**src/rtl/cam_pkg.sv**
```systemverilog
// ============================================================================
// Module      : cam_pkg
// Description : Shared types and width helpers for the CAM sequencing controller.
// Revision    : 1.0 - initial release
// ============================================================================
`default_nettype none

package cam_pkg;

    typedef enum logic [1:0] {
        CAM_LOOKUP = 2'd0,
        CAM_INSERT = 2'd1,
        CAM_DELETE = 2'd2,
        CAM_CLEAR  = 2'd3
    } cam_op_e;

    typedef enum logic [1:0] {
        IDLE = 2'd0,
        CMP  = 2'd1,
        RSP  = 2'd2
    } cam_state_e;

    function automatic int calc_key_w(input int data_width);
        return 2 ** data_width;
    endfunction

    function automatic int calc_idx_w(input int num_comp);
        return (num_comp > 1) ? $clog2(num_comp) : 1;
    endfunction

    function automatic int calc_cnt_w(input int num_comp);
        return $clog2(num_comp + 1);
    endfunction

endpackage

`default_nettype wire

```
**src/rtl/cam_prio_enc.sv**
```systemverilog
// ============================================================================
// Module      : cam_prio_enc
// Description : Lowest-set-bit priority encoder with an any-bit-set flag.
// Revision    : 1.0 - initial release
// ============================================================================
`default_nettype none

module cam_prio_enc
    import cam_pkg::*;
#(
    parameter int NUM_COMP = 32
) (
    input  logic [NUM_COMP-1:0]                   vec_i,
    output logic                                  any_o,
    output logic [calc_idx_w(NUM_COMP)-1:0]       idx_o
);

    localparam int IDX_W = calc_idx_w(NUM_COMP);

    // Scan from the top so the lowest set bit is the last assignment to win.
    always_comb begin
        any_o = |vec_i;
        idx_o = '0;
        for (int i = NUM_COMP - 1; i >= 0; i--) begin
            if (vec_i[i]) begin
                idx_o = IDX_W'(i);
            end
        end
    end

endmodule

`default_nettype wire

```
**src/rtl/equality_checker.sv**
```systemverilog
// ============================================================================
// Module      : equality_checker
// Description : Parallel key compare against every entry, masked by valid bits.
// Revision    : 1.0 - initial release
// ============================================================================
`default_nettype none

module equality_checker #(
    parameter int KEY_W    = 32,
    parameter int NUM_COMP = 32
) (
    input  logic [KEY_W-1:0]                 key_i,
    input  logic [NUM_COMP-1:0][KEY_W-1:0]   entries_i,
    input  logic [NUM_COMP-1:0]              valid_i,
    output logic [NUM_COMP-1:0]              match_o
);

    // Invalid entries can never match, even if their stale key equals key_i.
    for (genvar i = 0; i < NUM_COMP; i++) begin : g_cmp
        assign match_o[i] = valid_i[i] && (entries_i[i] == key_i);
    end

endmodule

`default_nettype wire

```
**src/rtl/cam_controller.sv**
```systemverilog
// ============================================================================
// Module      : cam_controller
// Description : Serialises LOOKUP/INSERT/DELETE/CLEAR over a 32-entry exact-
//               match CAM. Optional LOOKUP hit/miss counters: CAM_CTRL_STATS_EN.
// Revision    : 1.0 - initial release
// ============================================================================
`default_nettype none

module cam_controller
    import cam_pkg::*;
#(
    parameter int DATA_WIDTH = 5,
    parameter int NUM_COMP   = 32
) (
    input  logic                                  clk_i,
    input  logic                                  rst_i,
    input  logic                                  req_valid_i,
    output logic                                  req_ready_o,
    input  logic [1:0]                            req_op_i,
    input  logic [calc_key_w(DATA_WIDTH)-1:0]     req_key_i,
    output logic                                  rsp_valid_o,
    input  logic                                  rsp_ready_i,
    output logic                                  rsp_hit_o,
    output logic [calc_idx_w(NUM_COMP)-1:0]       rsp_idx_o,
    output logic                                  rsp_err_o,
`ifdef CAM_CTRL_STATS_EN
    output logic [31:0]                           stat_hits_o,
    output logic [31:0]                           stat_miss_o,
`endif
    output logic [calc_cnt_w(NUM_COMP)-1:0]       count_o,
    output logic                                  full_o,
    output logic                                  empty_o
);

    localparam int KEY_W = calc_key_w(DATA_WIDTH);
    localparam int IDX_W = calc_idx_w(NUM_COMP);
    localparam int CNT_W = calc_cnt_w(NUM_COMP);

    cam_state_e                        state_q, state_d;
    cam_op_e                           op_q, op_d;
    logic [KEY_W-1:0]                  key_q, key_d;
    logic [NUM_COMP-1:0]               valid_q, valid_d;
    logic [NUM_COMP-1:0][KEY_W-1:0]    entry_q, entry_d;
    logic                              rsp_hit_q, rsp_hit_d;
    logic [IDX_W-1:0]                  rsp_idx_q, rsp_idx_d;
    logic                              rsp_err_q, rsp_err_d;
    logic [CNT_W-1:0]                  count_q, count_d;
    logic                              full_q, full_d;
    logic                              empty_q, empty_d;

    logic [NUM_COMP-1:0]               match_vec;
    logic                              match_any;
    logic [IDX_W-1:0]                  match_idx;
    logic                              free_any;
    logic [IDX_W-1:0]                  free_idx;

    equality_checker #(
        .KEY_W    (KEY_W),
        .NUM_COMP (NUM_COMP)
    ) u_eq (
        .key_i     (key_q),
        .entries_i (entry_q),
        .valid_i   (valid_q),
        .match_o   (match_vec)
    );

    cam_prio_enc #(.NUM_COMP(NUM_COMP)) u_match_enc (
        .vec_i (match_vec),
        .any_o (match_any),
        .idx_o (match_idx)
    );

    cam_prio_enc #(.NUM_COMP(NUM_COMP)) u_free_enc (
        .vec_i (~valid_q),
        .any_o (free_any),
        .idx_o (free_idx)
    );

    always_comb begin
        state_d   = state_q;
        op_d      = op_q;
        key_d     = key_q;
        valid_d   = valid_q;
        entry_d   = entry_q;
        rsp_hit_d = rsp_hit_q;
        rsp_idx_d = rsp_idx_q;
        rsp_err_d = rsp_err_q;
        count_d   = count_q;

        case (state_q)
            IDLE: begin
                if (req_valid_i) begin
                    op_d    = cam_op_e'(req_op_i);
                    key_d   = req_key_i;
                    state_d = CMP;
                end
            end
            CMP: begin
                state_d   = RSP;
                rsp_hit_d = 1'b0;
                rsp_idx_d = '0;
                rsp_err_d = 1'b0;
                case (op_q)
                    CAM_LOOKUP: begin
                        rsp_hit_d = match_any;
                        rsp_idx_d = match_any ? match_idx : '0;
                    end
                    CAM_INSERT: begin
                        if (match_any) begin
                            rsp_hit_d = 1'b1;
                            rsp_idx_d = match_idx;
                        end else if (free_any) begin
                            entry_d[free_idx] = key_q;
                            valid_d[free_idx] = 1'b1;
                            rsp_idx_d         = free_idx;
                            count_d           = count_q + CNT_W'(1);
                        end else begin
                            rsp_err_d = 1'b1;
                        end
                    end
                    CAM_DELETE: begin
                        if (match_any) begin
                            valid_d[match_idx] = 1'b0;
                            rsp_hit_d          = 1'b1;
                            rsp_idx_d          = match_idx;
                            count_d            = count_q - CNT_W'(1);
                        end else begin
                            rsp_err_d = 1'b1;
                        end
                    end
                    default: begin
                        valid_d = '0;
                        count_d = '0;
                    end
                endcase
            end
            RSP: begin
                if (rsp_ready_i) begin
                    state_d = IDLE;
                end
            end
            default: state_d = IDLE;
        endcase

        full_d  = (count_d == CNT_W'(NUM_COMP));
        empty_d = (count_d == '0);
    end

    always_ff @(posedge clk_i) begin
        if (rst_i) begin
            state_q   <= IDLE;
            valid_q   <= '0;
            rsp_hit_q <= 1'b0;
            rsp_idx_q <= '0;
            rsp_err_q <= 1'b0;
            count_q   <= '0;
            full_q    <= 1'b0;
            empty_q   <= 1'b1;
        end else begin
            state_q   <= state_d;
            valid_q   <= valid_d;
            rsp_hit_q <= rsp_hit_d;
            rsp_idx_q <= rsp_idx_d;
            rsp_err_q <= rsp_err_d;
            count_q   <= count_d;
            full_q    <= full_d;
            empty_q   <= empty_d;
        end
    end

    // Key storage keeps its contents across reset; reset only blocks a pending write.
    always_ff @(posedge clk_i) begin
        op_q  <= op_d;
        key_q <= key_d;
        if (!rst_i) begin
            entry_q <= entry_d;
        end
    end

`ifdef CAM_CTRL_STATS_EN
    logic [31:0] stat_hits_q, stat_hits_d;
    logic [31:0] stat_miss_q, stat_miss_d;

    always_comb begin
        stat_hits_d = stat_hits_q;
        stat_miss_d = stat_miss_q;
        if (state_q == CMP) begin
            if (op_q == CAM_CLEAR) begin
                stat_hits_d = '0;
                stat_miss_d = '0;
            end else if (op_q == CAM_LOOKUP) begin
                if (match_any && (stat_hits_q != '1)) begin
                    stat_hits_d = stat_hits_q + 32'd1;
                end
                if (!match_any && (stat_miss_q != '1)) begin
                    stat_miss_d = stat_miss_q + 32'd1;
                end
            end
        end
    end

    always_ff @(posedge clk_i) begin
        if (rst_i) begin
            stat_hits_q <= '0;
            stat_miss_q <= '0;
        end else begin
            stat_hits_q <= stat_hits_d;
            stat_miss_q <= stat_miss_d;
        end
    end

    assign stat_hits_o = stat_hits_q;
    assign stat_miss_o = stat_miss_q;
`endif

    assign req_ready_o = (state_q == IDLE);
    assign rsp_valid_o = (state_q == RSP);
    assign rsp_hit_o   = rsp_hit_q;
    assign rsp_idx_o   = rsp_idx_q;
    assign rsp_err_o   = rsp_err_q;
    assign count_o     = count_q;
    assign full_o      = full_q;
    assign empty_o     = empty_q;

endmodule

`default_nettype wire

```
**config.mk**
```make
export PLATFORM = asap7
export DESIGN_NAME = cam_controller
export DESIGN_NICKNAME = d
export VERILOG_FILES = /design/src/rtl/cam_pkg.sv /design/src/rtl/cam_prio_enc.sv /design/src/rtl/equality_checker.sv /design/src/rtl/cam_controller.sv
export SDC_FILE = /design/constraint.sdc
export NUM_CORES = 2
export LEC_CHECK = 0
export BUFFER_PORTS_ARGS = -buffer_cell BUFx2_ASAP7_75t_R
export CORE_MARGIN = 3
export CORE_UTILIZATION = 60
export CORNER = WC
export DETAILED_ROUTE_END_ITERATION = 10
export PLACE_DENSITY = 0.79
export SETUP_SLACK_MARGIN = 40.0
export SLEW_MARGIN = 20
export SYNTH_ARGS = -nofsm -noshare
export SYNTH_HDL_FRONTEND = slang
export SYNTH_SLANG_ARGS = --single-unit
```
**constraint.sdc**
```tcl
# times in ps, capacitances in fF
create_clock -name clk_i -period 1190 [get_ports clk_i]
set_clock_uncertainty 5 [all_clocks]
set_input_delay 59.5 -clock clk_i [delete_from_list [all_inputs] [get_ports clk_i]]
set_output_delay 59.5 -clock clk_i [all_outputs]
set_load 2 [all_outputs]
```
Yosys cells after proc, flatten, opt, wreduce, memory -nomap -nowiden
Cells that the tools add are included.
W data, S select, Z words.
{"block": "classes", "n_eq_ne": 42, "n_reduce_logical": 45, "mux": 93, "add_sub_neg": 2, "bitwise_logic": 7, "order_cmp": 4}
{"cell": "$bwmux W1024", "n": 1}
{"cell": "$eq A32 B32 Y1", "n": 32}
{"cell": "$mux W5", "n": 67}
{"cell": "$demux W32 S5", "n": 1}
{"cell": "$mux W32", "n": 4}
{"cell": "$pmux W32 S3", "n": 1}
{"cell": "$not A32 Y32", "n": 2}
{"cell": "$reduce_or A32 Y1", "n": 2}
{"cell": "$logic_and A1 B1 Y1", "n": 34}
{"cell": "$and A32 B32 Y32", "n": 1}
{"cell": "$or A32 B32 Y32", "n": 1}
{"cell": "$mux W6", "n": 4}
{"cell": "$pmux W6 S3", "n": 1}
{"cell": "$lt A5 B6 Y1 const B", "n": 2}
{"cell": "$demux W1 S5", "n": 2}
{"cell": "$ge A5 B1 Y1 const B", "n": 2}
{"cell": "$pmux W5 S2", "n": 1}
{"cell": "$reduce_and A5 Y1", "n": 2}
{"cell": "$ne A2 B2 Y1 const B", "n": 4}
{"cell": "$add A6 B1 Y6 const B", "n": 1}
{"cell": "$eq A6 B6 Y1 const B", "n": 1}
{"cell": "$logic_not A6 Y1", "n": 1}
{"cell": "$mux W1", "n": 6}
{"cell": "$pmux W2 S3", "n": 1}
{"cell": "10 further kinds", "n": 19}
{"block": "word_totals", "output_inout_bits": 17, "input_bits": 38, "regBits": 1107, "word_cells": 235}

Longest topological paths before layout
{"block": "logic_depth", "word_depth": 42, "ltp_mapped": 20}

Modules after synthesis
A second synthesis with hierarchy kept.
{"block": "hier_totals", "hier_cells": 6935, "area_unflattened_um2": 856.823}
{"mod": "cam_controller", "cells_each": 5009, "area_each_um2": 631.693, "instances": 1}
{"mod": "equality_checker", "cells_each": 1772, "area_each_um2": 211.629, "instances": 1}
{"mod": "cam_prio_enc", "cells_each": 77, "area_each_um2": 6.751, "instances": 2}

Worst setup path before layout
OpenSTA, ideal clock, no wires.
{"block": "synth_path", "path_kind": "register to register", "from": "reg key_q[27]", "to": "reg entry_q[329] (netlist bit)", "setup_slack_ps": 312.4, "arrival_time_ps": 844.2, "setup_time_ps": 28.3, "required_time_ps": 1156.7, "synth_period_minus_slack_ps": 877.6, "n_path_buf": 6, "path_stages_with_launch": 19, "path_cell_list": "DFFHQNx1 > BUFx6f > BUFx6f > BUFx6f > XOR2x2 > AO221x1 > OR4x1 > OR4x1 > AND5x2 > AND4x2 > AND3x4 > NAND2x2 > OR3x2 > BUFx12f > OR2x6 > BUFx12f > BUFx12f > NAND2x1 > OA21x2"}
{"block": "synth_between", "elab_chain_len": 5}
{"element": "start: declaration", "line_no": "cam_controller.sv:41", "source": "logic [KEY_W-1:0] key_q, key_d;"}
{"element": "start signal: assignment", "line_no": "cam_controller.sv:174", "source": "key_q <= key_d;"}
{"element": "$eq A32 B32 Y1", "line_no": "equality_checker.sv:20", "source": "assign match_o[i] = valid_i[i] && (entries_i[i] == key_i);"}
{"element": "$logic_and A1 B1 Y1", "line_no": "equality_checker.sv:20"}
{"element": "$reduce_or A32 Y1 *", "line_no": "cam_prio_enc.sv:22", "source": "any_o = |vec_i;"}
{"element": "$not A1 Y1 (no line) *"}
{"element": "$reduce_and A5 Y1 (no line) *"}
{"element": "end signal: assignment", "line_no": "cam_controller.sv:176", "source": "entry_q <= entry_d;"}
{"element": "end: declaration", "line_no": "cam_controller.sv:43", "source": "logic [NUM_COMP-1:0][KEY_W-1:0] entry_q, entry_d;"}
Every way passes the cells marked *; elsewhere a longest branch is shown, timed or not.
A chain may end at the register's enable or synchronous reset.

Worst setup path after layout
{"block": "layout_path", "from": "reg key_q[15]", "to": "reg entry_q[989] (netlist bit)"}
Same word-level chain as after synthesis.

==> results.json <==
{
  "cap_viol_max_count": 0,
  "synthFlopType": "DFFHQNx1",
  "whs_path_depth": 4,
  "cp-startpoint": "key_q[15]",
  "final_cells": 6480,
  "clockPowerShare_pct": 31.7,
  "start_util_pct": 60.5,
  "finalPower_mw": 2.28,
  "synth_nets": 6099,
  "place.gp.congestion": 0.642,
  "final_common_cell": "DFFHQNx1",
  "port_buffers": 54,
  "area_delta_synth_final_pct": 4.47,
  "peakVddDrop_uv": 1800,
  "layout-drive-gt1-share_pct": 40.2,
  "clock_path_buffers": 3,
  "grt_max_degree": 70,
  "synth-compound-area-share_pct": 25.0,
  "netlist_area_um2": 833,
  "path_max_fanout": 48,
  "fin_ws_ps": 42.9,
  "num_rows": 137,
  "ff2ff_setup_slack_ps": 43,
  "htree_levels": 2,
  "synth-xor-area-share_pct": 9.34,
  "synthesis.instances": 6061,
  "wl_per_cell_um": 3.79,
  "dpl_worst_slack_ps": 85.5,
  "dr.pass1.iters": 5,
  "grt_busiest_layer": "M2",
  "period_share_pct": 96.4,
  "ys_types": 52,
  "ys_seq_area_share_pct": 38.8,
  "m4_usage_pct": 5.89,
  "setup_viol": 0,
  "hold_slack_ps": 11.8,
  "grt_first_pass_wirelength_um": 33800,
  "reg2reg_to": "entry_q[989]",
  "drc": 0,
  "nFillCells": 6674,
  "period_minus_slack_ps": 1147,
  "viasPerCell": 9.40,
  "via_count": 60900,
  "max_freq_mhz": 872,
  "async_reset_ff_share_pct": 0,
  "antennaDiodeCount": 0,
  "yosysWarnings": 1,
  "path_class": "register to register",
  "finalMaxSlewViolations": 0,
  "num-nets-final": 6123,
  "syn_avg_cell_area_um2": 0.137,
  "grt_overflow_total": 0,
  "rr_startpoint": "key_q[15]",
  "synth_adder_area_share_pct": 0,
  "seqPwrFrac_pct": 42.9,
  "drt_wl_total_um": 24500,
  "io_pins": 55,
  "setup_tns_ps": 0,
  "p_int_mw": 1.59,
  "ys_seq_elements": 1107,
  "cts_tree": "done",
  "rsz0062_at_grt": "no",
  "cts_sinks": 1107,
  "finalHoldViolCount": 0,
  "power_density_nw_per_um2": 2620,
  "synth_comb_area_leader": "compound AO/OA/AOI/OAI gates",
  "holdCritPathClass": "input port to register",
  "numCtsBuffers": 61,
  "use_m3_pct": 30.6,
  "netSwitchingFraction_pct": 29.6,
  "die_area_um2": 1870,
  "p_sw_mw": 0.674,
  "die_h_um": 43.3,
  "place_inst": 6227,
  "die_w_um": 43.3,
  "hold_end": "state_q[0]",
  "combPwrFrac_pct": 25.4,
  "max_slew.worst_pin.slew_ps": 286,
  "cp-end-kind": "register",
  "grt_util_m2_pct": 33.1,
  "hpwlAfterDp_um": 16400,
  "coreArea_um2": 1380,
  "clk_latency_ps": 173,
  "root_buffer": "BUFx8",
  "yosys.area_share.simple_pct": 18.5,
  "cp-start-kind": "register",
  "power_leakage_nw": 9890,
  "status": "finished clean",
  "hp-start": "req_valid_i",
  "cts.reportedPaths.clkPinSlew_ps": 27,
  "track_usage_pct": 15.0,
  "postRouteAntennaNets": 0,
  "drt_iter0_drc": 1591,
  "r2r_cells": 16,
  "critPathArrivalTime_ps": 1280,
  "cp.required_ps": 1323,
  "final_cell_mix": "DFFHQNx1 (1075), OA21x2 (1072), NAND2x1 (857), XOR2x2 (433), INVx1 (374)",
  "grt_pass1_vias": 51000,
  "max_slew_margin_pct": 10.6
}
-- flip-flops by register name, summed over array words and instances, names as in the netlist --
register   cells
valid_q       32
empty_o        1
count_o        6
entry_q     1024
rsp_err_o      1
full_o         1
rsp_hit_o      1
op_q           2
key_q         32
rsp_idx_o      5
state_q        2
-- kinds of logic after synthesis --
kind of cell              Yosys count
AOI/OAI and AO/OA                1815
and+or+nand+nor                  1681
xor gates and xnor gates          485
buffers and inverters             973
DFF                              1107
-- power by group through the flow --
stage               Sequential [mW]  Combinational [mW]  Clock (mW)
detailed placement            0.999               0.554           0
finish                        0.977               0.578       0.722
floorplan                     0.978               0.445           0
global route                  0.979               0.587       0.740
CTS                           0.976               0.564       0.714
global placement              0.999               0.551           0
-- metal layers --
layer | vias up | routed length, um
M1 | 20900 | -
M2 | 33300 | 7440
M3 | 5939 | 11600
M4 | 700 | 4490
M5 | 28 | 920
M6 | 6 | 33
M7 | - | 13
-- area by class of cell --
| class | count | area [um2] | area share [%] |
|---|---|---|---|
| repair buffers | 527 | 47.9 | 5.50 |
| clock inverters | 13 | 1.66 | 0.191 |
| multi-input cells | 3981 | 440 | 50.6 |
| clock buffers | 102 | 28.2 | 3.24 |
| well taps | 343 | 10.0 | 1.15 |
| flip-flops and latches | 1107 | 323 | 37.2 |
| inverters | 407 | 18.8 | 2.16 |
-- stage by stage --
stage / utilization (%) / instance area (um2)
floorplan: - / 833
global placement: 60.3 / 829
detailed placement: 60.3 / 830
CTS: 63.2 / 870
global route: 63.2 / 870
finish: 63.2 / 870
-- repair_timing --
item / CTS / global route
hold buffers: 135 / 1
setup buffers: 0 / 2
endpoints found under the setup margin: 0 / 25
resized for setup: 0 / 3
hold endpoints to repair: 47 / 1
-- synth_stat cells (24+ instances only) --
library cell | instances | share of area (%)
AND4x1 | 24 | 0.29
AO221x1 | 78 | 1.4
AOI21x1 | 27 | 0.38
INVx1 | 387 | 2.0
OAI21x1 | 24 | 0.34
NOR2x1 | 95 | 1.0
BUFx6f | 62 | 1.1
NAND2x1 | 857 | 9.0
XNOR2x2 | 51 | 0.98
OR2x2 | 57 | 0.60
OAI22x1 | 151 | 2.6
AND2x2 | 35 | 0.37
AO22x1 | 255 | 4.0
OR4x1 | 247 | 3.0
AND3x1 | 36 | 0.38
AO21x1 | 92 | 0.97
OA21x2 | 1072 | 13
OR3x1 | 261 | 2.7
BUFx3 | 157 | 1.6
AO222x2 | 33 | 0.69
OA211x2 | 37 | 0.52
OR5x1 | 34 | 0.48
BUFx4f | 37 | 0.52
DFFHQNx1 | 1107 | 39
BUFx2 | 300 | 2.6
XOR2x2 | 433 | 8.3
-- worst max-delay path: stages, from the launching register on --
cell	delay (ps)
DFFHQNx3	158
INVx3	87
BUFx5	83
AO22x1	45
OR4x1	25
OR4x1	27
OR4x1	49
AND4x1	63
AND2x2	50
AND4x2	72
AND3x4	49
NAND2x2	26
OR3x2	112
BUFx6f	66
OR2x6	75
NAND2x1	35
OA21x2	37
-- how the worst max path moves through the flow --
stage | depth (start not counted) | end | slack [ps]
floorplan | 18 | entry_q[329] | 312
global placement | 15 | valid_q[9] | 89
detailed placement | 15 | valid_q[9] | 85
CTS | 15 | valid_q[9] | 69
global route | 15 | valid_q[9] | 42
finish | 16 | entry_q[989] | 43
(Power assumes the default switching activity.)
